Note: the PDK is modified. The flow below ran on IHP SG13G2 with a modified .lib file, in which the cells' delays, pin capacitances and power were randomly rescaled. The results are therefore not those of the original IHP SG13G2. The other PDK files (.lef, .gds, wire RC) are unchanged.

[src/rtl/tournament_branch_predictor_if.sv]
// Fetch/resolve bus of the tournament branch predictor: query, snapshots, training.
// Latency: prediction signals are combinational; training signals are consumed at the clock edge.
// Backpressure: none; the fetch side qualifies predictions and training is accepted every cycle.
//
// Signals:
//   pipeline_en, pred_pc, pred_is_br         fetch-side query (master -> slave)
//   pred_taken, pred_local, pred_global,     prediction and snapshots (slave -> master)
//   pred_ghr
//   upd_valid, upd_pc, upd_taken,            resolved-branch training (master -> slave)
//   upd_mispredict, upd_local, upd_global,
//   upd_ghr
interface tournament_branch_predictor_if #(
    parameter int GHR_BITS = 6
);
    logic                pipeline_en;
    logic [31:0]         pred_pc;
    logic                pred_is_br;
    logic                pred_taken;
    logic                pred_local;
    logic                pred_global;
    logic [GHR_BITS-1:0] pred_ghr;

    logic                upd_valid;
    logic [31:0]         upd_pc;
    logic                upd_taken;
    logic                upd_mispredict;
    logic                upd_local;
    logic                upd_global;
    logic [GHR_BITS-1:0] upd_ghr;

    modport master (
        output pipeline_en, pred_pc, pred_is_br,
        output upd_valid, upd_pc, upd_taken, upd_mispredict, upd_local, upd_global, upd_ghr,
        input  pred_taken, pred_local, pred_global, pred_ghr
    );

    modport slave (
        input  pipeline_en, pred_pc, pred_is_br,
        input  upd_valid, upd_pc, upd_taken, upd_mispredict, upd_local, upd_global, upd_ghr,
        output pred_taken, pred_local, pred_global, pred_ghr
    );
endinterface

[src/rtl/tournament_branch_predictor.sv]
// Tournament direction predictor: two-level local + gshare global + per-PC chooser.
// Latency: zero-cycle combinational prediction; training and GHR updates take effect next cycle.
// Backpressure: none; one training update accepted per cycle regardless of pipeline_en.
//
// Ports:
//   clk, rst_n        clock, asynchronous active-low reset
//   bp (slave)        query/snapshot/training bus, see tournament_branch_predictor_if
//   stat_branches     (TOURNAMENT_PRED_STATS_EN only) saturating count of training updates
//   stat_mispredicts  (TOURNAMENT_PRED_STATS_EN only) saturating count of mispredict updates
// Optional feature macro: TOURNAMENT_PRED_STATS_EN
module tournament_branch_predictor #(
    parameter int LHT_IDX_BITS     = 5,
    parameter int LOCAL_HIST_BITS  = 4,
    parameter int GHR_BITS         = 6,
    parameter int CTR_BITS         = 2,
    parameter int CHOOSER_IDX_BITS = 5
) (
    input  logic clk,
    input  logic rst_n,
    tournament_branch_predictor_if.slave bp
`ifdef TOURNAMENT_PRED_STATS_EN
    ,
    output logic [31:0] stat_branches,
    output logic [31:0] stat_mispredicts
`endif
);

    localparam int LHT_N = 1 << LHT_IDX_BITS;
    localparam int LCT_N = 1 << LOCAL_HIST_BITS;
    localparam int GCT_N = 1 << GHR_BITS;
    localparam int CH_N  = 1 << CHOOSER_IDX_BITS;
    localparam int IDX_A = (LHT_IDX_BITS > GHR_BITS) ? LHT_IDX_BITS : GHR_BITS;
    localparam int IDX_MAX = (IDX_A > CHOOSER_IDX_BITS) ? IDX_A : CHOOSER_IDX_BITS;

    typedef logic [CTR_BITS-1:0] ctr_t;

    localparam ctr_t CTR_MAX  = '1;
    localparam ctr_t CTR_ONE  = ctr_t'(1);
    // Weakly not-taken / weakly local: MSB clear, all lower bits set.
    localparam ctr_t CTR_INIT = ctr_t'((1 << (CTR_BITS - 1)) - 1);

    logic [LOCAL_HIST_BITS-1:0] r_lht [LHT_N];
    ctr_t                       r_lct [LCT_N];
    ctr_t                       r_gct [GCT_N];
    ctr_t                       r_ch  [CH_N];
    logic [GHR_BITS-1:0]        r_ghr;

    logic [LHT_IDX_BITS-1:0]     w_pred_lht_idx;
    logic [LHT_IDX_BITS-1:0]     w_upd_lht_idx;
    logic [LOCAL_HIST_BITS-1:0]  w_pred_hist;
    logic [LOCAL_HIST_BITS-1:0]  w_upd_hist;
    logic [GHR_BITS-1:0]         w_pred_gidx;
    logic [GHR_BITS-1:0]         w_upd_gidx;
    logic [CHOOSER_IDX_BITS-1:0] w_pred_ch_idx;
    logic [CHOOSER_IDX_BITS-1:0] w_upd_ch_idx;
    logic                        w_pred_local;
    logic                        w_pred_global;
    logic                        w_pred_taken;
    logic                        w_recover;
    logic                        w_spec_shift;
    logic                        w_unused_pc;

    function automatic ctr_t ctr_move(input ctr_t c, input logic up);
        if (up) begin
            return (c == CTR_MAX) ? c : c + CTR_ONE;
        end
        return (c == '0) ? c : c - CTR_ONE;
    endfunction

    // ---------------- prediction (combinational, pre-update state) ----------------
    assign w_pred_lht_idx = bp.pred_pc[LHT_IDX_BITS+1:2];
    assign w_pred_hist    = r_lht[w_pred_lht_idx];
    assign w_pred_gidx    = bp.pred_pc[GHR_BITS+1:2] ^ r_ghr;
    assign w_pred_ch_idx  = bp.pred_pc[CHOOSER_IDX_BITS+1:2];

    assign w_pred_local  = r_lct[w_pred_hist][CTR_BITS-1];
    assign w_pred_global = r_gct[w_pred_gidx][CTR_BITS-1];
    assign w_pred_taken  = r_ch[w_pred_ch_idx][CTR_BITS-1] ? w_pred_global : w_pred_local;

    assign bp.pred_local  = w_pred_local;
    assign bp.pred_global = w_pred_global;
    assign bp.pred_taken  = w_pred_taken;
    assign bp.pred_ghr    = r_ghr;

    // ---------------- training indices ----------------
    assign w_upd_lht_idx = bp.upd_pc[LHT_IDX_BITS+1:2];
    assign w_upd_hist    = r_lht[w_upd_lht_idx];
    assign w_upd_gidx    = bp.upd_pc[GHR_BITS+1:2] ^ bp.upd_ghr;
    assign w_upd_ch_idx  = bp.upd_pc[CHOOSER_IDX_BITS+1:2];

    assign w_recover    = bp.upd_valid & bp.upd_mispredict;
    assign w_spec_shift = bp.pipeline_en & bp.pred_is_br;

    assign w_unused_pc = ^{bp.pred_pc[31:IDX_MAX+2], bp.pred_pc[1:0],
                           bp.upd_pc[31:IDX_MAX+2], bp.upd_pc[1:0]};

    // Recovery rebuilds history from the snapshot that went with the mispredicted
    // branch, so it overrides any speculative shift from the same cycle.
    always_ff @(posedge clk or negedge rst_n) begin
        if (!rst_n) begin
            r_ghr <= '0;
        end else if (w_recover) begin
            r_ghr <= {bp.upd_ghr[GHR_BITS-2:0], bp.upd_taken};
        end else if (w_spec_shift) begin
            r_ghr <= {r_ghr[GHR_BITS-2:0], w_pred_taken};
        end
    end

    // Local counter is indexed by the history as it stood before this outcome.
    always_ff @(posedge clk or negedge rst_n) begin
        if (!rst_n) begin
            for (int i = 0; i < LHT_N; i++) r_lht[i] <= '0;
        end else if (bp.upd_valid) begin
            r_lht[w_upd_lht_idx] <= {w_upd_hist[LOCAL_HIST_BITS-2:0], bp.upd_taken};
        end
    end

    always_ff @(posedge clk or negedge rst_n) begin
        if (!rst_n) begin
            for (int i = 0; i < LCT_N; i++) r_lct[i] <= CTR_INIT;
        end else if (bp.upd_valid) begin
            r_lct[w_upd_hist] <= ctr_move(r_lct[w_upd_hist], bp.upd_taken);
        end
    end

    always_ff @(posedge clk or negedge rst_n) begin
        if (!rst_n) begin
            for (int i = 0; i < GCT_N; i++) r_gct[i] <= CTR_INIT;
        end else if (bp.upd_valid) begin
            r_gct[w_upd_gidx] <= ctr_move(r_gct[w_upd_gidx], bp.upd_taken);
        end
    end

    // Chooser only learns when the components disagreed; toward global if global was right.
    always_ff @(posedge clk or negedge rst_n) begin
        if (!rst_n) begin
            for (int i = 0; i < CH_N; i++) r_ch[i] <= CTR_INIT;
        end else if (bp.upd_valid && (bp.upd_local != bp.upd_global)) begin
            r_ch[w_upd_ch_idx] <= ctr_move(r_ch[w_upd_ch_idx], bp.upd_global == bp.upd_taken);
        end
    end

`ifdef TOURNAMENT_PRED_STATS_EN
    always_ff @(posedge clk or negedge rst_n) begin
        if (!rst_n) begin
            stat_branches    <= '0;
            stat_mispredicts <= '0;
        end else begin
            if (bp.upd_valid && (stat_branches != 32'hFFFF_FFFF)) begin
                stat_branches <= stat_branches + 32'd1;
            end
            if (w_recover && (stat_mispredicts != 32'hFFFF_FFFF)) begin
                stat_mispredicts <= stat_mispredicts + 32'd1;
            end
        end
    end
`endif

endmodule

[src/flat_wrapper.sv]
// flat-port wrapper written by rule: the top's interface ports become plain ports
module tournament_branch_predictor_flat 
#(
    parameter int LHT_IDX_BITS     = 5,
    parameter int LOCAL_HIST_BITS  = 4,
    parameter int GHR_BITS         = 6,
    parameter int CTR_BITS         = 2,
    parameter int CHOOSER_IDX_BITS = 5
)
  (clk, rst_n, bp_pipeline_en, bp_pred_pc, bp_pred_is_br, bp_upd_valid, bp_upd_pc, bp_upd_taken, bp_upd_mispredict, bp_upd_local, bp_upd_global, bp_upd_ghr, bp_pred_taken, bp_pred_local, bp_pred_global, bp_pred_ghr);
  tournament_branch_predictor_if #(.GHR_BITS(GHR_BITS)) bp_i ();
  input  logic clk;
  input  logic rst_n;
  input wire logic [$bits(bp_i.pipeline_en)-1:0] bp_pipeline_en;
  input wire logic [$bits(bp_i.pred_pc)-1:0] bp_pred_pc;
  input wire logic [$bits(bp_i.pred_is_br)-1:0] bp_pred_is_br;
  input wire logic [$bits(bp_i.upd_valid)-1:0] bp_upd_valid;
  input wire logic [$bits(bp_i.upd_pc)-1:0] bp_upd_pc;
  input wire logic [$bits(bp_i.upd_taken)-1:0] bp_upd_taken;
  input wire logic [$bits(bp_i.upd_mispredict)-1:0] bp_upd_mispredict;
  input wire logic [$bits(bp_i.upd_local)-1:0] bp_upd_local;
  input wire logic [$bits(bp_i.upd_global)-1:0] bp_upd_global;
  input wire logic [$bits(bp_i.upd_ghr)-1:0] bp_upd_ghr;
  output wire logic [$bits(bp_i.pred_taken)-1:0] bp_pred_taken;
  output wire logic [$bits(bp_i.pred_local)-1:0] bp_pred_local;
  output wire logic [$bits(bp_i.pred_global)-1:0] bp_pred_global;
  output wire logic [$bits(bp_i.pred_ghr)-1:0] bp_pred_ghr;
  assign bp_i.pipeline_en = bp_pipeline_en;
  assign bp_i.pred_pc = bp_pred_pc;
  assign bp_i.pred_is_br = bp_pred_is_br;
  assign bp_i.upd_valid = bp_upd_valid;
  assign bp_i.upd_pc = bp_upd_pc;
  assign bp_i.upd_taken = bp_upd_taken;
  assign bp_i.upd_mispredict = bp_upd_mispredict;
  assign bp_i.upd_local = bp_upd_local;
  assign bp_i.upd_global = bp_upd_global;
  assign bp_i.upd_ghr = bp_upd_ghr;
  assign bp_pred_taken = bp_i.pred_taken;
  assign bp_pred_local = bp_i.pred_local;
  assign bp_pred_global = bp_i.pred_global;
  assign bp_pred_ghr = bp_i.pred_ghr;
  tournament_branch_predictor #(.LHT_IDX_BITS(LHT_IDX_BITS), .LOCAL_HIST_BITS(LOCAL_HIST_BITS), .GHR_BITS(GHR_BITS), .CTR_BITS(CTR_BITS), .CHOOSER_IDX_BITS(CHOOSER_IDX_BITS)) u_core (.clk(clk), .rst_n(rst_n), .bp(bp_i));
endmodule
[config.mk]
export PLATFORM = ihp-sg13g2
export DESIGN_NAME = tournament_branch_predictor_flat
export DESIGN_NICKNAME = d
export VERILOG_FILES = /design/src/rtl/tournament_branch_predictor_if.sv /design/src/rtl/tournament_branch_predictor.sv /design/src/flat_wrapper.sv
export SDC_FILE = /design/constraint.sdc
export NUM_CORES = 1
export LEC_CHECK = 0
export ABC_CLOCK_PERIOD_IN_PS = 7330
export BUFFER_PORTS_ARGS = -buffer_cell sg13g2_buf_1
export CORE_ASPECT_RATIO = 1.5
export CORE_MARGIN = 20
export CORE_UTILIZATION = 25
export CTS_BUF_LIST = sg13g2_buf_16
export CTS_CLUSTER_SIZE = 4
export DETAILED_ROUTE_END_ITERATION = 8
export LIB_FILES = /design/modified/sg13g2_stdcell_typ_1p20V_25C.lib
export PLACE_DENSITY = 0.47
export SETUP_SLACK_MARGIN = 0.02
export SYNTH_ARGS = -nofsm -noshare
export SYNTH_HDL_FRONTEND = slang
export SYNTH_SLANG_ARGS = --single-unit
export TNS_END_PERCENT = 1
[constraint.sdc]
create_clock -name clk -period 7.33 [get_ports clk]
set_clock_uncertainty 0.1 [all_clocks]
set_input_delay 1.466 -clock clk [delete_from_list [all_inputs] [get_ports clk]]
set_output_delay 1.466 -clock clk [all_outputs]
set_load 0.005 [all_outputs]
[ihp-sg13g2_excerpts/config.mk]
# From ihp-sg13g2/config.mk (excerpt)
# A value set with ?= is a default, which the design's own settings replace.
export DONT_USE_CELLS += \
sg13g2_lgcp_1 \
sg13g2_sighold \
sg13g2_slgcp_1 \
sg13g2_dfrbp_2
export MIN_ROUTING_LAYER    ?= Metal2
export MAX_ROUTING_LAYER    ?= Metal5
[ihp-sg13g2_excerpts/tech.lef]
# From ihp-sg13g2/lef/sg13g2_tech.lef (excerpt)
LAYER Metal1
  TYPE ROUTING ;
  DIRECTION HORIZONTAL ;
  PITCH 0.42 ;
  WIDTH 0.16 ;
END Metal1
LAYER Metal2
  TYPE ROUTING ;
  DIRECTION VERTICAL ;
  PITCH 0.48 ;
  WIDTH 0.20 ;
END Metal2
LAYER Metal3
  TYPE ROUTING ;
  DIRECTION HORIZONTAL ;
  PITCH 0.42 ;
  WIDTH 0.20 ;
END Metal3
LAYER Metal4
  TYPE ROUTING ;
  DIRECTION VERTICAL ;
  PITCH 0.48 ;
  WIDTH 0.20 ;
END Metal4
LAYER Metal5
  TYPE ROUTING ;
  DIRECTION HORIZONTAL ;
  PITCH 0.42 ;
  WIDTH 0.20 ;
END Metal5
# From ihp-sg13g2/lef/sg13g2_stdcell.lef (excerpt)
SITE CoreSite
  CLASS CORE ;
  SIZE 0.48 BY 3.78 ;
END CoreSite
[ihp-sg13g2_excerpts/setRC.tcl]
# From ihp-sg13g2/setRC.tcl (excerpt)
# Resistance in kohm and capacitance in pF, per um of wire. Final timing uses extracted values instead.
set_layer_rc -layer Metal2 -resistance 2.53519E-03 -capacitance 1.69121E-04
set_layer_rc -layer Metal3 -resistance 1.54329E-03 -capacitance 1.82832E-04
set_layer_rc -layer Metal4 -resistance 6.31424E-04 -capacitance 1.66454E-04
set_layer_rc -layer Metal5 -resistance 6.84051E-04 -capacitance 8.57431E-05
set_wire_rc -signal -resistance 2.07259E-03 -capacitance 1.73072E-04
set_wire_rc -clock -resistance 2.48603E-03 -capacitance 1.44812E-04
[ihp-sg13g2_excerpts/modified/cells.lib]
/* modified .lib: these are not the original PDK's values */
/* An excerpt, not the whole library; the values are the modified ones that the flow read. It holds,
   for a selection of cell families, the type with the most total area after synthesis of run 1. It
   also covers part of the worst setup path after layout of run 1. Delay tables are given for some
   arcs of that path, cut to the rows and columns near its slews and loads. The other tables are
   samples, cut to their first index points. Other cells, attributes and tables are omitted. */
/* /design/modified/sg13g2_stdcell_typ_1p20V_25C.lib (modified) */
library (sg13g2_stdcell_typ_1p20V_25C) {
  delay_model : table_lookup;
  capacitive_load_unit (1,pf);
  leakage_power_unit : "1pW";
  time_unit : "1ns";
  voltage_unit : "1V";
  nom_voltage : 1.2;
  power_lut_template (POWER_7x7ds1) {
    variable_1 : input_transition_time;
    variable_2 : total_output_net_capacitance;
  }
  lu_table_template (TIMING_DELAY_7x7ds1) {
    variable_1 : input_net_transition;
    variable_2 : total_output_net_capacitance;
  }
  power_lut_template (passive_POWER_7x1ds1) {
    variable_1 : input_transition_time;
  }
  cell (sg13g2_a21oi_1) {
    area : 9.072;
    cell_leakage_power : 91.5816;
    pin (Y) {
      direction : "output";
      function : "!((A1*A2)+B1)";
      max_capacitance : 0.3;
      timing () {
        related_pin : "A1";
        timing_sense : negative_unate;
        timing_type : combinational;
        cell_rise (TIMING_DELAY_7x7ds1) {
          index_1 ("0.0186, 0.0966");
          index_2 ("0.001, 0.0234");
          values ( \
            "0.0623906, 0.237675", \
            "0.0966216, 0.280845" \
          );
        }
      }
    }
    pin (A1) {
      direction : "input";
      capacitance : 0.00301392;
      rise_capacitance : 0.00298592;
      fall_capacitance : 0.00304192;
    }
    pin (A2) {
      direction : "input";
      capacitance : 0.00304949;
      rise_capacitance : 0.00309582;
      fall_capacitance : 0.00300316;
    }
    pin (B1) {
      direction : "input";
      capacitance : 0.00287829;
      rise_capacitance : 0.0029488;
      fall_capacitance : 0.00280779;
    }
  }
  cell (sg13g2_and3_1) {
    area : 12.7008;
    cell_leakage_power : 120.263;
    pin (X) {
      direction : "output";
      function : "(A*B*C)";
      max_capacitance : 0.3;
      timing () {
        related_pin : "A";
        timing_sense : positive_unate;
        timing_type : combinational;
        cell_rise (TIMING_DELAY_7x7ds1) {
          index_1 ("0.0186, 0.0966");
          index_2 ("0.001, 0.0234, 0.039");
          values ( \
            "0.118669, 0.218471, 0.276502", \
            "0.160644, 0.26112, 0.319531" \
          );
        }
      }
    }
    pin (A) {
      direction : "input";
      capacitance : 0.00248501;
      rise_capacitance : 0.00247803;
      fall_capacitance : 0.00249197;
    }
    pin (B) {
      direction : "input";
      capacitance : 0.00246412;
      rise_capacitance : 0.0025054;
      fall_capacitance : 0.00242284;
    }
    pin (C) {
      direction : "input";
      capacitance : 0.00247203;
      rise_capacitance : 0.00252508;
      fall_capacitance : 0.00241898;
    }
  }
  cell (sg13g2_buf_1) {
    area : 7.2576;
    cell_leakage_power : 93.7694;
    pin (X) {
      direction : "output";
      function : "A";
      max_capacitance : 0.3;
    }
    pin (A) {
      direction : "input";
      capacitance : 0.00226339;
      rise_capacitance : 0.00229273;
      fall_capacitance : 0.00223405;
    }
  }
  cell (sg13g2_buf_2) {
    area : 9.072;
    pin (X) {
      direction : "output";
      function : "A";
      max_capacitance : 0.6;
      timing () {
        related_pin : "A";
        timing_sense : positive_unate;
        timing_type : combinational;
        cell_rise (TIMING_DELAY_7x7ds1) {
          index_1 ("0.174, 0.3294, 0.6408");
          index_2 ("0.0468, 0.078");
          values ( \
            "0.192333, 0.236555", \
            "0.232014, 0.275516", \
            "0.290626, 0.333672" \
          );
        }
      }
    }
    pin (A) {
      direction : "input";
      capacitance : 0.00261926;
      rise_capacitance : 0.002663;
      fall_capacitance : 0.00257552;
    }
  }
  cell (sg13g2_dfrbpq_1) {
    area : 48.9888;
    cell_leakage_power : 755.564;
    pin (Q) {
      direction : "output";
      function : "IQ";
      max_capacitance : 0.3;
      timing () {
        related_pin : "CLK";
        timing_sense : non_unate;
        timing_type : rising_edge;
        cell_rise (TIMING_DELAY_7x7ds1) {
          index_1 ("0.0186, 0.0966, 0.174");
          index_2 ("0.001, 0.0234, 0.039");
          values ( \
            "0.239157, 0.338981, 0.405254", \
            "0.296641, 0.397344, 0.463795", \
            "0.335915, 0.436433, 0.502867" \
          );
        }
      }
    }
    pin (CLK) {
      direction : "input";
      capacitance : 0.00293586;
      rise_capacitance : 0.00314751;
      fall_capacitance : 0.00268893;
      internal_power () {
        rise_power (passive_POWER_7x1ds1) {
          index_1 ("0.0186, 0.0966");
          values ( \
            "0.0104945, 0.0101275" \
          );
        }
      }
    }
    pin (D) {
      direction : "input";
      capacitance : 0.0015048;
      rise_capacitance : 0.0014941;
      fall_capacitance : 0.0015155;
    }
    pin (RESET_B) {
      direction : "input";
      capacitance : 0.00539186;
      rise_capacitance : 0.00540239;
      fall_capacitance : 0.00538308;
    }
    ff (IQ,IQN) {
      clear : "RESET_B'";
      clocked_on : "CLK";
      next_state : "D";
    }
  }
  cell (sg13g2_inv_1) {
    area : 5.4432;
    cell_leakage_power : 50.4026;
    pin (Y) {
      direction : "output";
      function : "!(A)";
      max_capacitance : 0.3;
      timing () {
        related_pin : "A";
        timing_sense : negative_unate;
        timing_type : combinational;
        cell_rise (TIMING_DELAY_7x7ds1) {
          index_1 ("0.0186, 0.0966");
          index_2 ("0.001, 0.0234");
          values ( \
            "0.0201534, 0.083199", \
            "0.0390367, 0.124831" \
          );
        }
      }
    }
    pin (A) {
      direction : "input";
      capacitance : 0.00220794;
      rise_capacitance : 0.00224778;
      fall_capacitance : 0.0021681;
    }
  }
  cell (sg13g2_mux2_1) {
    area : 18.144;
    cell_leakage_power : 231.559;
    pin (X) {
      direction : "output";
      function : "(!S*A0)+(S*A1)";
      max_capacitance : 0.3;
      internal_power () {
        related_pin : "S";
        rise_power (POWER_7x7ds1) {
          index_1 ("0.0186, 0.0966, 0.174");
          index_2 ("0.001, 0.0234");
          values ( \
            "0.0112552, 0.0117271", \
            "0.0111419, 0.0115899", \
            "0.0111032, 0.0114635" \
          );
        }
      }
    }
    pin (A0) {
      direction : "input";
      capacitance : 0.0030308;
      rise_capacitance : 0.00307708;
      fall_capacitance : 0.00298451;
    }
    pin (A1) {
      direction : "input";
      capacitance : 0.00314422;
      rise_capacitance : 0.00319032;
      fall_capacitance : 0.00309813;
    }
    pin (S) {
      direction : "input";
      capacitance : 0.00550484;
      rise_capacitance : 0.00555528;
      fall_capacitance : 0.00545439;
    }
  }
  cell (sg13g2_mux4_1) {
    area : 38.1024;
    pin (X) {
      direction : "output";
      function : "(A0*(!S0*!S1))+(A1*(S0*!S1))+(A2*(!S0*S1))+(A3*(S0*S1))";
      max_capacitance : 0.3;
      timing () {
        related_pin : "A0";
        timing_sense : positive_unate;
        timing_type : combinational;
        cell_fall (TIMING_DELAY_7x7ds1) {
          index_1 ("0.0186, 0.0966");
          index_2 ("0.001, 0.0234");
          values ( \
            "0.188926, 0.282251", \
            "0.226558, 0.320338" \
          );
        }
      }
    }
    pin (A0) {
      direction : "input";
      capacitance : 0.00303282;
      rise_capacitance : 0.00308021;
      fall_capacitance : 0.00298542;
    }
    pin (A1) {
      direction : "input";
      capacitance : 0.00300812;
      rise_capacitance : 0.0030526;
      fall_capacitance : 0.00296364;
    }
    pin (A2) {
      direction : "input";
      capacitance : 0.00303134;
      rise_capacitance : 0.00307685;
      fall_capacitance : 0.00298584;
    }
    pin (A3) {
      direction : "input";
      capacitance : 0.00309866;
      rise_capacitance : 0.0031429;
      fall_capacitance : 0.00305442;
    }
    pin (S0) {
      direction : "input";
      capacitance : 0.00899117;
      rise_capacitance : 0.0107154;
      fall_capacitance : 0.00726692;
    }
    pin (S1) {
      direction : "input";
      capacitance : 0.00546967;
      rise_capacitance : 0.0055299;
      fall_capacitance : 0.00540945;
    }
  }
  cell (sg13g2_nand2_1) {
    area : 7.2576;
    cell_leakage_power : 79.6207;
    pin (Y) {
      direction : "output";
      function : "!(A*B)";
      max_capacitance : 0.3;
      timing () {
        related_pin : "A";
        timing_sense : negative_unate;
        timing_type : combinational;
        cell_rise (TIMING_DELAY_7x7ds1) {
          index_1 ("0.0966, 0.174");
          index_2 ("0.001, 0.0234, 0.039");
          values ( \
            "0.0563802, 0.167072, 0.224835", \
            "0.0698913, 0.210667, 0.27533" \
          );
        }
      }
    }
    pin (A) {
      direction : "input";
      capacitance : 0.00271277;
      rise_capacitance : 0.00275198;
      fall_capacitance : 0.00267357;
    }
    pin (B) {
      direction : "input";
      capacitance : 0.00279943;
      rise_capacitance : 0.00291027;
      fall_capacitance : 0.00268859;
    }
  }
  cell (sg13g2_nor2_1) {
    area : 7.2576;
    cell_leakage_power : 97.8497;
    pin (Y) {
      direction : "output";
      function : "!(A+B)";
      max_capacitance : 0.3;
    }
    pin (A) {
      direction : "input";
      capacitance : 0.00234132;
      rise_capacitance : 0.00231938;
      fall_capacitance : 0.00236327;
    }
    pin (B) {
      direction : "input";
      capacitance : 0.00224768;
      rise_capacitance : 0.00230443;
      fall_capacitance : 0.00219091;
    }
  }
  cell (sg13g2_nor2b_1) {
    area : 9.072;
    pin (Y) {
      direction : "output";
      function : "!(A+!B_N)";
      max_capacitance : 0.3;
      timing () {
        related_pin : "A";
        timing_sense : negative_unate;
        timing_type : combinational;
        cell_rise (TIMING_DELAY_7x7ds1) {
          index_1 ("0.0186, 0.0966, 0.174");
          index_2 ("0.001, 0.0234");
          values ( \
            "0.0332027, 0.158003", \
            "0.0547589, 0.191158", \
            "0.0663793, 0.222594" \
          );
        }
      }
    }
    pin (A) {
      direction : "input";
      capacitance : 0.00225108;
      rise_capacitance : 0.00230798;
      fall_capacitance : 0.00219418;
    }
    pin (B_N) {
      direction : "input";
      capacitance : 0.00174477;
      rise_capacitance : 0.00176802;
      fall_capacitance : 0.00172152;
    }
  }
  cell (sg13g2_o21ai_1) {
    area : 9.072;
    cell_leakage_power : 108.91;
    pin (Y) {
      direction : "output";
      function : "!((A1+A2)*B1)";
      max_capacitance : 0.3;
      timing () {
        related_pin : "A1";
        timing_sense : negative_unate;
        timing_type : combinational;
        cell_rise (TIMING_DELAY_7x7ds1) {
          index_1 ("0.0186, 0.0966, 0.174");
          index_2 ("0.001, 0.0234, 0.039");
          values ( \
            "0.104273, 0.348858, 0.516335", \
            "0.148743, 0.39941, 0.567328", \
            "0.177659, 0.442673, 0.611206" \
          );
        }
      }
      internal_power () {
        related_pin : "B1";
        rise_power (POWER_7x7ds1) {
          index_1 ("0.0186, 0.0966, 0.174");
          index_2 ("0.001, 0.0234");
          values ( \
            "0.00155353, 0.00202463", \
            "0.00141284, 0.00180812", \
            "0.00154886, 0.00167542" \
          );
        }
      }
    }
    pin (A1) {
      direction : "input";
      capacitance : 0.00296696;
      rise_capacitance : 0.00304848;
      fall_capacitance : 0.00288545;
    }
    pin (A2) {
      direction : "input";
      capacitance : 0.00293973;
      rise_capacitance : 0.00310424;
      fall_capacitance : 0.00277522;
    }
    pin (B1) {
      direction : "input";
      capacitance : 0.00282447;
      rise_capacitance : 0.00290367;
      fall_capacitance : 0.00274528;
    }
  }
  cell (sg13g2_or2_1) {
    area : 9.072;
    cell_leakage_power : 91.916;
    pin (X) {
      direction : "output";
      function : "(A+B)";
      max_capacitance : 0.3;
      timing () {
        related_pin : "A";
        timing_sense : positive_unate;
        timing_type : combinational;
        cell_rise (TIMING_DELAY_7x7ds1) {
          index_1 ("0.0186, 0.0966, 0.174");
          index_2 ("0.001, 0.0234, 0.039");
          values ( \
            "0.0890594, 0.193299, 0.261923", \
            "0.147778, 0.252844, 0.321552", \
            "0.185645, 0.292085, 0.360728" \
          );
        }
      }
    }
    pin (A) {
      direction : "input";
      capacitance : 0.00264156;
      rise_capacitance : 0.00263145;
      fall_capacitance : 0.00265166;
    }
    pin (B) {
      direction : "input";
      capacitance : 0.00245792;
      rise_capacitance : 0.00251339;
      fall_capacitance : 0.00240244;
    }
  }
  cell (sg13g2_xnor2_1) {
    area : 14.5152;
    cell_leakage_power : 297.994;
    pin (Y) {
      direction : "output";
      function : "!(A^B)";
      max_capacitance : 0.3;
      timing () {
        related_pin : "A";
        timing_sense : non_unate;
        timing_type : combinational;
        cell_rise (TIMING_DELAY_7x7ds1) {
          index_1 ("0.0186, 0.0966");
          index_2 ("0.001, 0.0234");
          values ( \
            "0.0919294, 0.315041", \
            "0.138475, 0.369405" \
          );
        }
      }
    }
    pin (A) {
      direction : "input";
      capacitance : 0.00550935;
      rise_capacitance : 0.00554188;
      fall_capacitance : 0.00547683;
    }
    pin (B) {
      direction : "input";
      capacitance : 0.00498654;
      rise_capacitance : 0.00500742;
      fall_capacitance : 0.00496567;
    }
  }
}
The following results are with the modified .lib, not the original.
Use of the excerpt's cells after synthesis of run 1
{ "synth_cells_by_type": {"columns": ["lib_cell", "count", "area_um2"], "rows": [
  ["dfrbpq_1", 358, 17538.0],
  ["mux2_1", 270, 4898.9],
  ["mux4_1", 106, 4038.9],
  ["o21ai_1", 250, 2268.0],
  ["nor2_1", 184, 1335.4],
  ["buf_1", 133, 965.3],
  ["a21oi_1", 98, 889.1],
  ["buf_2", 55, 499.0],
  ["nand2_1", 60, 435.5],
  ["inv_1", 74, 402.8],
  ["and3_1", 16, 203.2],
  ["xnor2_1", 12, 174.2],
  ["nor2b_1", 12, 108.9],
  ["or2_1", 10, 90.7],
  ["types not in the excerpt (20)", 352, 4571.5],
  ["total", 1990, 38419.2]
]} }

Cell delays on the worst setup path of the routed design of run 1
Extracted parasitics: loads include the wires, and delays are computed at the effective capacitance, not at the whole load.
{ "layout_launch": {"kind": "input to output", "port_arrival_ns": 1.4660} }
{ "layout_path_arcs": {"columns": ["lib_cell", "pins", "edges", "wire_delay_in_ns", "input_slew_ns", "load_cap_pF", "cell_delay_ns", "t_out_ns"], "rows": [
  ["buf_1", "A -> X", "rise -> rise", 0.0001, 0.0001, 0.0592, 0.2083, 1.6743],
  ["buf_2", "A -> X", "rise -> rise", 0.0011, 0.2478, 0.0473, 0.2112, 1.8866],
  ["buf_1", "A -> X", "rise -> rise", 0.0007, 0.1059, 0.0729, 0.2922, 2.1795],
  ["mux4_1", "S0 -> X", "rise -> fall", 0.0010, 0.3031, 0.0027, 0.3502, 2.5306],
  ["nor2b_1", "A -> Y", "fall -> rise", 0.0000, 0.0502, 0.0044, 0.0614, 2.5920],
  ["nor4_1", "A -> Y", "rise -> fall", 0.0000, 0.0551, 0.0099, 0.0656, 2.6576],
  ["nor4_1", "B -> Y", "fall -> rise", 0.0002, 0.0678, 0.0483, 0.6450, 3.3028],
  ["mux4_1", "S0 -> X", "rise -> fall", 0.0014, 0.7835, 0.0107, 0.4790, 3.7832],
  ["mux4_1", "A0 -> X", "fall -> fall", 0.0002, 0.0906, 0.0231, 0.3159, 4.0993],
  ["nand2_1", "A -> Y", "fall -> rise", 0.0008, 0.1185, 0.0080, 0.0974, 4.1974],
  ["nand2_1", "A -> Y", "rise -> fall", 0.0001, 0.1158, 0.0170, 0.1810, 4.3785],
  ["buf_1", "A -> X", "fall -> fall", 0.0006, 0.1554, 0.0087, 0.1217, 4.5008]
]} }
{ "layout_path_end": {"arrival_time_ns": 4.5009, "required_time_ns": 5.7640, "path_slack_ns": 1.2631} }

The following results are with the modified .lib, not the original.
==> metrics.md, run 1 <==
| Metric | Value |
|---|---|
| Outcome | `complete, but fails checks` |
| Failing checks | `max-fanout violations` |
| Average vias per placed instance | `7.72` |
| Maximum fanout along the worst path | `8` |
| Max_slew headroom | `0.545` |
| Worst path max stage delay | `650 ps` |
| Mux share of post-synthesis cell area | `0.233` |
| Setup Crit Path Kind | `input port to primary output` |
| CP Cell Sequence | `buf_1 -> buf_2 -> buf_1 -> mux4_1 -> nor2b_1 -> nor4_1 -> nor4_1 -> mux4_1 -> mux4_1 -> nand2_1 -> nand2_1 -> buf_1` |
| Simple-gate share of the synthesized area | `0.109` |
| Area grow syn2layout | `11.2%` |
| Leak | `9470 nW` |
| Pwr dens | `175 mW/mm^2` |
| Starting Density | `0.252` |
| Global route total overflow | `0` |
| Cell family with most CP delay | `multiplexers` |
| Vias in the first global route | `16,567` |
| Clk buf depth | `3` |
| Top-Level Pins | `88` |
| Syn Std Cell Area | `0.0384 mm^2` |
| Post-DP HPWL | `74,400 um` |
| Hold WC Path Type | `flip-flop to flip-flop` |
| Largest net degree at the start of global routing | `17` |
| Fin area | `0.0427 mm^2` |
| Core box area | `0.152 mm^2` |
| Postcts setup bufs | `0` |
| Drt drc | `0` |
| Max Transition Viols Final | `0` |
| Placed Area | `0.0376 mm^2` |
| Fillers | `10,035` |
| Pins over their fanout limit | `1` |
| Row count | `126` |
| Final Setup Violations | `0` |
| Worst VDD drop | `0.00152 V` |
| DR WL/cell | `44.4 um` |
| GRT Resource Usage Total | `0.0649` |
| Initial antenna violation count | `0` |
| Chip Height | `520 um` |
| Synth Instances | `1,990` |
| Fraction of layout cells with a size suffix above 1 | `0.0587` |
| Combinational family with the most area after synthesis | `multiplexers` |
| Sequential share of the synthesized area | `0.456` |
| Die Area | `0.187 mm^2` |
| Core Util, Final | `0.281` |
| Max capacitance violation total | `0` |
| Place WS | `1190 ps` |
| Worst-path clk slew | `20 ps` |
| 1st-iter DRT viols | `1,095` |
| Tcrit/Tclk final | `0.828` |
| Final #Nets | `2,220` |
| Hold_buf cts | `0` |
| TritonCTS Buffers | `107` |
| Worst-Skew Late Latency | `340 ps` |
| Maximum clock frequency | `165 MHz` |
| Post_cts resized | `0` |
| ANT nets after route | `0` |
| Placer Congestion | `0.495` |
| Most frequent cells in the layout | `358 x dfrbpq_1, 298 x buf_1, 270 x mux2_1` |
| Syn nets | `2,069` |
| Final cell count without fillers | `2,146` |
| Worst path bufs/invs | `4` |
| Mean post-synth cell area | `19.3 um^2` |
| Setup WS post-layout | `1260 ps` |
| Fin crit period | `6070 ps` |
| Xor and xnor fraction of the mapped netlist area | `0.00756` |
| Routed via count | `16,569` |
| Critical Path End Type | `primary output` |
| Yosys warning count | `1` |
| CTS root buffer | `buf_16` |
| CTS tree | `built` |
| Compound-gate portion of the synthesized area | `0.105` |
| Routed WL | `95,300 um` |
| Setup crit start kind | `input port` |
| Register bit total from synthesis | `358` |
| Setup TNS | `0 ps` |
| Final hold vios | `0` |
| Die X | `360 um` |
| Placed Cells | `2,032` |
| Tap Count | `0` |
| First drt pass iteration count | `5` |
| Antenna Cells | `0` |
| Most common cell after layout, fill and taps aside | `dfrbpq_1` |
| Clk sinks | `358` |
| CP Data Arrival Time | `4500 ps` |
| Critical Path Slowest Stage Cell | `nor4_1` |
| RSZ-0062 raised after global routing | `false` |
| Tightest Pin Transition | `1140 ps` |
| Port bufs | `35` |
| Worst path required time | `5760 ps` |
| H-tree depth | `4` |
| First-pass GRT wire length | `137,000 um` |
| Unique masters post-synth | `34` |
final timing paths:
kind	startpoint	to	slack [ps]	cells after the start
worst max-delay path	bp_pred_pc[2]	bp_pred_taken	1260	12
worst min-delay path	u_core.r_lct[12]	u_core.r_lct[12]	330	2
worst max register to register	u_core.r_lht[7]	u_core.r_lct[19]	3860	9
worst min register to register	u_core.r_lct[12]	u_core.r_lct[12]	330	2
max in group asynchronous	rst_n	u_core.r_lct[17]	4030	7
min in group asynchronous	rst_n	u_core.r_gct[110]	1490	1
kinds of logic after synthesis:
group / after synthesis
xor gates and xnor gates: 20
buffers and inverters: 334
DFF: 358
muxes: 376
AOI/OAI and AO/OA: 426
and+or+nand+nor: 476
Yosys cell counts:
cell type / count / area [um^2]
a21o_1: 1 / 12.7
nor2b_1: 12 / 109
buf_4: 30 / 435
nor3_1: 46 / 417
mux2_1: 270 / 4900
nand3_1: 20 / 181
buf_1: 133 / 965
nor2_1: 184 / 1340
nand2b_1: 34 / 308
nand2_1: 60 / 435
nor4_1: 49 / 533
buf_2: 55 / 499
a21oi_2: 1 / 14.5
or2_1: 10 / 90.7
and2_1: 9 / 81.6
buf_8: 35 / 826
a221oi_1: 8 / 116
nor4_2: 2 / 43.5
o21ai_1: 250 / 2270
a22oi_1: 68 / 738
nor2_2: 3 / 32.7
nand3b_1: 5 / 63.5
xor2_1: 8 / 116
mux4_1: 106 / 4040
and3_1: 16 / 203
nor3_2: 2 / 32.7
or4_1: 1 / 14.5
nand4_1: 13 / 142
a21oi_1: 98 / 889
inv_1: 74 / 403
and4_1: 10 / 145
xnor2_1: 12 / 174
dfrbpq_1: 358 / 17500
buf_16: 7 / 318
worst reg2reg max path: stages (launching register included):
cell and delay, ps:
dfrbpq_1 280, mux4_1 260, a22oi_1 270, and4_1 530
buf_1 220, buf_1 270, mux2_1 270, mux4_1 280
o21ai_1 550, a22oi_1 180
metrics by stage:
step                hold WS [ps]  power [mW]
CTS                          338        7.50
global route                 361        7.74
finish                       331        7.49
detailed placement           329        4.62
global placement             325        4.60
floorplan                    306        4.32
state kept, by name, summed over array words and instances, names as in the netlist:
signal,count
u_core.r_lht,128
u_core.r_gct,128
u_core.r_lct,32
u_core.r_ch,64
u_core.bp.pred_ghr,6
metal layers:
layer / vias up / part of all wire / wire length, um / global-route usage
Metal4: 4 / 0.052 / 4920 / 0.00287
Metal3: 606 / 0.39 / 36800 / 0.0886
Metal1: 7866 / - / - / -
Metal2: 8093 / 0.56 / 53500 / 0.178
Metal5: - / 0.00056 / 53 / 0
report_power, final:
group	internal (mW)	switching [mW]	total [mW]
combinational	0.634	0.630	1.26
sequential	3.12	0.228	3.35
clock	2.03	0.843	2.88
final cells by class:
type / instances / area (um^2) / share of cell area
sequential: 358 / 17500 / 0.411
multi-input combinational: 1298 / 17400 / 0.408
clock buffer: 113 / 5130 / 0.120
timing repair buffer: 302 / 2200 / 0.0515
inverter: 74 / 403 / 0.00943
clock inverter: 1 / 7.26 / 0.000170
No activity file was read; power rests on OpenSTA's default activity.
==> run 2: changes to the inputs <==
--- a/config.mk
+++ b/config.mk
@@ -5,7 +5,7 @@
 export SDC_FILE = /design/constraint.sdc
 export NUM_CORES = 1
 export LEC_CHECK = 0
-export ABC_CLOCK_PERIOD_IN_PS = 7330
+export ABC_CLOCK_PERIOD_IN_PS = 5300
 export BUFFER_PORTS_ARGS = -buffer_cell sg13g2_buf_1
 export CORE_ASPECT_RATIO = 1.5
 export CORE_MARGIN = 20
@@ -14,7 +14,7 @@
 export CTS_CLUSTER_SIZE = 4
 export DETAILED_ROUTE_END_ITERATION = 8
 export LIB_FILES = /design/modified/sg13g2_stdcell_typ_1p20V_25C.lib
-export PLACE_DENSITY = 0.47
+export PLACE_DENSITY = 0.49
 export SETUP_SLACK_MARGIN = 0.02
 export SYNTH_ARGS = -nofsm -noshare
 export SYNTH_HDL_FRONTEND = slang
==> constraint.sdc (replaced) <==
create_clock -name clk -period 5.3 [get_ports clk]
set_clock_uncertainty 0.1 [all_clocks]
set_input_delay 1.06 -clock clk [delete_from_list [all_inputs] [get_ports clk]]
set_output_delay 1.06 -clock clk [all_outputs]
set_load 0.005 [all_outputs]
The following results are with the modified .lib, not the original.
==> metrics.md, run 2 (synthesized netlist as in run 1, its figures left out) <==
| Metric | Value |
|---|---|
| Comb pwr share | `0.169 (about the same)` |
| ANT nets after route | `0 (unchanged)` |
| Setup WS post-layout | `162 ps (was 1260 ps)` |
| CTS root buffer | `buf_16 (unchanged)` |
| DR WL/cell | `43.3 um (was 44.4 um)` |
| Post-DP HPWL | `73,700 um (was 74,400 um)` |
| Worst VDD drop | `0.00322 V (was 0.00152 V)` |
| Core box area | `0.152 mm^2 (unchanged)` |
| Die Area | `0.187 mm^2 (unchanged)` |
| Pwr dens | `241 mW/mm^2 (was 175 mW/mm^2)` |
| Max Transition Viols Final | `0 (unchanged)` |
| Placed Cells | `2,061 (was 2,032)` |
| FF-to-FF Start | `u_core.bp.pred_ghr[1] (was u_core.r_lht[7])` |
| Final #Nets | `2,249 (was 2,220)` |
| Fraction of layout cells with a size suffix above 1 | `0.0634 (was 0.0587)` |
| 1st-iter DRT viols | `1,302 (was 1,095)` |
| First drt pass iteration count | `5 (unchanged)` |
| Routed via count | `16,961 (was 16,569)` |
| Final hold slack | `340 ps (was 331 ps)` |
| Row count | `126 (unchanged)` |
| Worst Hold End | `u_core.r_lct[4] (was u_core.r_lct[12])` |
| Final hold vios | `0 (unchanged)` |
| Setup crit start kind | `input port (unchanged)` |
| Area grow syn2layout | `11.8% (was 11.2%)` |
| Post_cts resized | `0 (unchanged)` |
| Place WS | `229 ps (was 1190 ps)` |
| Placer Congestion | `0.493 (was 0.495)` |
| Worst path required time | `4140 ps (was 5760 ps)` |
| Hold WC Path Type | `flip-flop to flip-flop (unchanged)` |
| Routed WL | `94,200 um (was 95,300 um)` |
| Setup TNS | `0 ps (unchanged)` |
| Clk sinks | `358 (unchanged)` |
| Maximum clock frequency | `195 MHz` |
| Drt drc | `0 (unchanged)` |
| Largest regs | `u_core.r_gct: 128 flops, u_core.r_lht: 128 flops, u_core.r_ch: 64 flops (unchanged)` |
| CTS tree | `built (unchanged)` |
| Final Setup Violations | `0 (unchanged)` |
| Register-to-register setup slack | `1830 ps (was 3860 ps)` |
| Sequential Power Share | `0.449 (was 0.447)` |
| Max_slew headroom | `0.452 (was 0.545)` |
| Depth of the most critical reg-to-reg path | `8 (was 9)` |
| HP Start | `u_core.r_lct[4] (was u_core.r_lct[12])` |
| Most frequent cells in the layout | `358 x dfrbpq_1, 315 x buf_1, 270 x mux2_1 (was 358 x dfrbpq_1, 298 x buf_1, 270 x mux2_1)` |
| CP Data Arrival Time | `3980 ps (was 4500 ps)` |
| Leak | `9450 nW (was 9470 nW)` |
| Worst R2R End | `u_core.bp.pred_ghr[0] (was u_core.r_lct[19])` |
| Failing checks | `max-fanout violations (unchanged)` |
| Setup Crit Path Kind | `input port to primary output (unchanged)` |
| Switching Share | `0.226 (was 0.227)` |
| Average vias per placed instance | `7.80 (was 7.72)` |
| Tap Count | `0 (unchanged)` |
| Hold_buf cts | `0 (unchanged)` |
| Fin crit period | `5140 ps` |
| Tcrit/Tclk final | `0.970` |
| Tightest Pin Transition | `1370 ps (was 1140 ps)` |
| Global route total overflow | `0 (unchanged)` |
| Most common cell after layout, fill and taps aside | `dfrbpq_1 (unchanged)` |
| Antenna Cells | `0 (unchanged)` |
| First-pass GRT wire length | `137,000 um (about the same)` |
| Fillers | `9,994 (was 10,035)` |
| Outcome | `complete, but fails checks (unchanged)` |
| Pins over their fanout limit | `1 (unchanged)` |
| RSZ-0062 raised after global routing | `false (unchanged)` |
| Hold depth | `2 (unchanged)` |
| Largest net degree at the start of global routing | `17 (unchanged)` |
| Top-Level Pins | `88 (unchanged)` |
| Design internal power | `8.01 mW (was 5.78 mW)` |
| Vias in the first global route | `16,799 (was 16,567)` |
| Power Total | `10.4 mW (was 7.49 mW)` |
| Worst setup path start | `bp_pred_pc[3] (was bp_pred_pc[2])` |
| Switching Power | `2.34 mW (was 1.70 mW)` |
| Maximum fanout along the worst path | `7 (was 8)` |
| Clock share of power | `0.382 (was 0.384)` |
| Chip Height | `520 um (unchanged)` |
| Worst-path clk slew | `20 ps (about the same)` |
| Postcts setup bufs | `0 (unchanged)` |
| Worst-Skew Late Latency | `340 ps (about the same)` |
| Critical Path End Type | `primary output (unchanged)` |
| Clk buf depth | `3 (unchanged)` |
| Die X | `360 um (unchanged)` |
| Port bufs | `35 (unchanged)` |
| Starting Density | `0.252 (unchanged)` |
| Initial antenna violation count | `0 (unchanged)` |
| TritonCTS Buffers | `107 (unchanged)` |
| GRT Resource Usage Total | `0.0649 (about the same)` |
| Final cell count without fillers | `2,175 (was 2,146)` |
| Max capacitance violation total | `0 (unchanged)` |
| H-tree depth | `4 (unchanged)` |
run 2: cell count changes in the layout (fill, tap and decap cells not counted):
cell / change
buf_1: +17
buf_2: +9
buf_4: +2
buf_8: +1
run 2: worst max-delay path by stage:
stage,end,slack [ps],cells past startpoint
after floorplan,bp_pred_taken,1250,11
after global placement,bp_pred_taken,210,12
after detailed placement,bp_pred_taken,230,12
after CTS,bp_pred_taken,220,12
after global routing,bp_pred_taken,60,12
final,bp_pred_taken,160,12
run 2: layout make-up:
type                       count  area (um^2)  share of cell area
sequential                   358        17500               0.408
multi-input combinational   1298        17400               0.406
clock buffer                 113         5130               0.119
timing repair buffer         331         2460              0.0572
inverter                      74          403             0.00937
clock inverter                 1         7.26            0.000169
run 2: worst max-delay path, cell delays in order:
cell	delay [ps]
buf_1	100
buf_1	240
buf_1	270
mux4_1	220
nor2_1	60
nor4_1	110
nor4_1	650
mux4_1	470
mux4_1	320
nand2_1	100
nand2_1	230
buf_1	140
run 2: stage by stage:
stage | area [um^2] | utilization
2_1_floorplan | 38400 | -
3_3_place_gp | 37800 | 0.248
3_5_place_dp | 37800 | 0.248
4_1_cts | 43000 | 0.282
5_1_grt | 43000 | 0.282
6_report | 43000 | 0.282
run 2: metal layers:
metal / global-route usage / wire (um) / vias to the layer above
Metal1: - / - / 7930
Metal2: 0.175 / 50800 / 8297
Metal3: 0.0908 / 37400 / 732
Metal4: 0.00319 / 6000 / 2
Metal5: 0 / 10 / -
run 2: power groups by stage:
stage                     combinational [mW]  clock, mW  sequential [mW]
after floorplan                         1.45          0             4.52
after global placement                  1.71          0             4.66
after detailed placement                1.73          0             4.67
after CTS                               1.74       3.99             4.65
after global routing                    1.89       4.12             4.70
final                                   1.75       3.96             4.64
==> run 3: changes to the inputs <==
--- a/config.mk
+++ b/config.mk
@@ -8,7 +8,7 @@
 export ABC_CLOCK_PERIOD_IN_PS = 5300
 export BUFFER_PORTS_ARGS = -buffer_cell sg13g2_buf_1
 export CORE_ASPECT_RATIO = 1.5
-export CORE_MARGIN = 20
+export CORE_MARGIN = 24
 export CORE_UTILIZATION = 25
 export CTS_BUF_LIST = sg13g2_buf_16
 export CTS_CLUSTER_SIZE = 4
The following results are with the modified .lib, not the original.
==> metrics.md, run 3 (synthesized netlist as in run 1, its figures left out) <==
| Metric | Value |
|---|---|
| Placed Cells | `2,069 (was 2,061)` |
| Area grow syn2layout | `12.2% (was 11.8%)` |
| Chip Height | `528 um (was 520 um)` |
| Outcome | `complete, but fails checks (unchanged)` |
| Max Transition Viols Final | `0 (unchanged)` |
| Register area | `0.0175 mm^2 (unchanged)` |
| Critical Path End Type | `primary output (unchanged)` |
| DR WL/cell | `43.2 um (was 43.3 um)` |
| CP Data Arrival Time | `3760 ps (was 3980 ps)` |
| Design internal power | `8.01 mW (about the same)` |
| Core box area | `0.152 mm^2 (unchanged)` |
| CTS tree | `built (unchanged)` |
| Setup TNS | `0 ps (unchanged)` |
| Post-DP HPWL | `73,100 um (was 73,700 um)` |
| Antenna Cells | `0 (unchanged)` |
| Most common cell on crit path | `buf_1 (unchanged)` |
| Port bufs | `35 (unchanged)` |
| Setup Crit Path Kind | `input port to primary output (unchanged)` |
| TritonCTS Buffers | `107 (unchanged)` |
| Clock share of power | `0.383 (was 0.382)` |
| Multi-input logic area | `0.0174 mm^2 (unchanged)` |
| Die X | `368 um (was 360 um)` |
| ANT nets after route | `0 (unchanged)` |
| Final #Nets | `2,257 (was 2,249)` |
| Most frequent cells in the layout | `358 x dfrbpq_1, 311 x buf_1, 270 x mux2_1 (was 358 x dfrbpq_1, 315 x buf_1, 270 x mux2_1)` |
| Worst-path clk slew | `20 ps (about the same)` |
| Average vias per placed instance | `7.61 (was 7.80)` |
| Final hold vios | `0 (unchanged)` |
| Hold WC Path Type | `flip-flop to flip-flop (unchanged)` |
| Switching Share | `0.226 (about the same)` |
| 1st-iter DRT viols | `971 (was 1,302)` |
| Largest net degree at the start of global routing | `17 (unchanged)` |
| Top-Level Pins | `88 (unchanged)` |
| Setup crit start kind | `input port (unchanged)` |
| Pins over their fanout limit | `1 (unchanged)` |
| Maximum fanout along the worst path | `8 (was 7)` |
| Post_cts resized | `0 (unchanged)` |
| Leak | `9450 nW (about the same)` |
| First drt pass iteration count | `5 (unchanged)` |
| First-pass GRT wire length | `137,000 um (about the same)` |
| Register-to-register setup slack | `2150 ps (was 1830 ps)` |
| Postcts setup bufs | `0 (unchanged)` |
| CP Cell Sequence | `buf_1 -> buf_2 -> buf_1 -> mux2_1 -> o21ai_1 -> nor3_1 -> nor4_1 -> buf_1 -> mux4_1 -> mux4_1 -> nand2_1 -> nand2_1 -> buf_1 (was buf_1 -> buf_1 -> buf_1 -> mux4_1 -> nor2_1 -> nor4_1 -> nor4_1 -> mux4_1 -> mux4_1 -> nand2_1 -> nand2_1 -> buf_1)` |
| Fin crit period | `4920 ps (was 5140 ps)` |
| Fraction of layout cells with a size suffix above 1 | `0.0687 (was 0.0634)` |
| Tap Count | `0 (unchanged)` |
| Worst path required time | `4140 ps (about the same)` |
| CTS root buffer | `buf_16 (unchanged)` |
| Cell family with most CP delay | `buffers and inverters (was simple AND/OR/NAND/NOR gates)` |
| Final Setup Violations | `0 (unchanged)` |
| Most common cell after layout, fill and taps aside | `dfrbpq_1 (unchanged)` |
| Global route total overflow | `0 (unchanged)` |
| Worst-Skew Late Latency | `350 ps (was 340 ps)` |
| Tightest Pin Transition | `920 ps (was 1370 ps)` |
| Pwr dens | `241 mW/mm^2 (about the same)` |
| Placer Congestion | `0.506 (was 0.493)` |
| Metal4 WL | `5060 um (was 6000 um)` |
| Metal2 Wirelength | `51,600 um (was 50,800 um)` |
| H-tree depth | `4 (unchanged)` |
| Routed WL | `94,200 um (about the same)` |
| Clk sinks | `358 (unchanged)` |
| Row count | `126 (unchanged)` |
| Clk buf depth | `3 (unchanged)` |
| Vias in the first global route | `17,086 (was 16,799)` |
| Sequential Power Share | `0.448 (was 0.449)` |
| Fillers | `9,952 (was 9,994)` |
| Critical Path Slowest Stage Cell | `mux4_1 (was nor4_1)` |
| Largest regs | `u_core.r_gct: 128 flops, u_core.r_lht: 128 flops, u_core.r_ch: 64 flops (unchanged)` |
| Switching Power | `2.35 mW (was 2.34 mW)` |
| Initial antenna violation count | `0 (unchanged)` |
| Metal3 WL | `37,400 um (about the same)` |
| Worst path max stage delay | `380 ps (was 650 ps)` |
| Worst VDD drop | `0.00591 V (was 0.00322 V)` |
| Worst path bufs/invs | `5 (was 4)` |
| Die Area | `0.194 mm^2 (was 0.187 mm^2)` |
| Final cell count without fillers | `2,183 (was 2,175)` |
| Power Total | `10.4 mW (about the same)` |
| Comb pwr share | `0.169 (about the same)` |
| Drt drc | `0 (unchanged)` |
| Maximum clock frequency | `203 MHz (was 195 MHz)` |
| GRT Resource Usage Total | `0.0625 (was 0.0649)` |
| Tcrit/Tclk final | `0.929 (was 0.970)` |
| Max capacitance violation total | `0 (unchanged)` |
| Failing checks | `max-fanout violations (unchanged)` |
| Starting Density | `0.252 (unchanged)` |
| RSZ-0062 raised after global routing | `false (unchanged)` |
| Hold_buf cts | `0 (unchanged)` |
| Routed via count | `16,618 (was 16,961)` |
| Max_slew headroom | `0.633 (was 0.452)` |
## run 3: cell types whose count changed in the layout (fill, tap and decap cells not counted)
cell	change
buf_2	+7
buf_4	+3
buf_1	-4
buf_8	+2
## run 3: worst register-to-register path: cells and delay by family (launching register included)
| family | cells | stage delay (ps) |
|---|---|---|
| AOI/OAI and AO/OA | 1 | 90 |
| and+or+nand+nor | 2 | 340 |
| DFF | 1 | 370 |
| xor gates and xnor gates | 1 | 830 |
| muxes | 3 | 780 |
| buffers and inverters | 2 | 420 |
## run 3: power groups by stage
stage | Clock (mW) | Sequential [mW] | Combinational, mW
global placement | 0 | 4.65 | 1.72
detailed placement | 0 | 4.67 | 1.74
finish | 3.97 | 4.65 | 1.76
floorplan | 0 | 4.52 | 1.45
CTS | 3.99 | 4.65 | 1.75
global route | 4.12 | 4.70 | 1.90
## run 3: worst paths after layout
check / from / to / cells past startpoint
worst max-delay path: bp_pred_pc[2] / bp_pred_taken / 13
worst min-delay path: u_core.r_lct[24] / u_core.r_lct[24] / 2
worst max register to register: u_core.bp.pred_ghr[2] / u_core.bp.pred_ghr[0] / 9
worst min register to register: u_core.r_lct[24] / u_core.r_lct[24] / 2
max in group asynchronous: rst_n / u_core.bp.pred_ghr[5] / 5
min in group asynchronous: rst_n / u_core.r_lht[49] / 1
## run 3: layout make-up
class,count,share of cell area
repair buffers,339,0.0599
clock buffers,113,0.119
clock inverters,1,0.000168
inverters,74,0.00935
flip-flops and latches,358,0.407
multi-input cells,1298,0.405
## run 3: metrics by stage
step,hold WS (ps),area (um^2),setup slack [ps],utilization
finish,340,43100,376,0.283
global route,361,43100,92.3,0.283
CTS,345,43100,272,0.283
detailed placement,333,38000,288,0.249
global placement,328,38000,263,0.249
floorplan,306,38400,1250,-
## run 3: routing by layer
layer   global-route usage  part of all wire
Metal5                   0           0.00091
Metal4             0.00644             0.054
Metal3              0.0890              0.40
Metal2               0.163              0.55
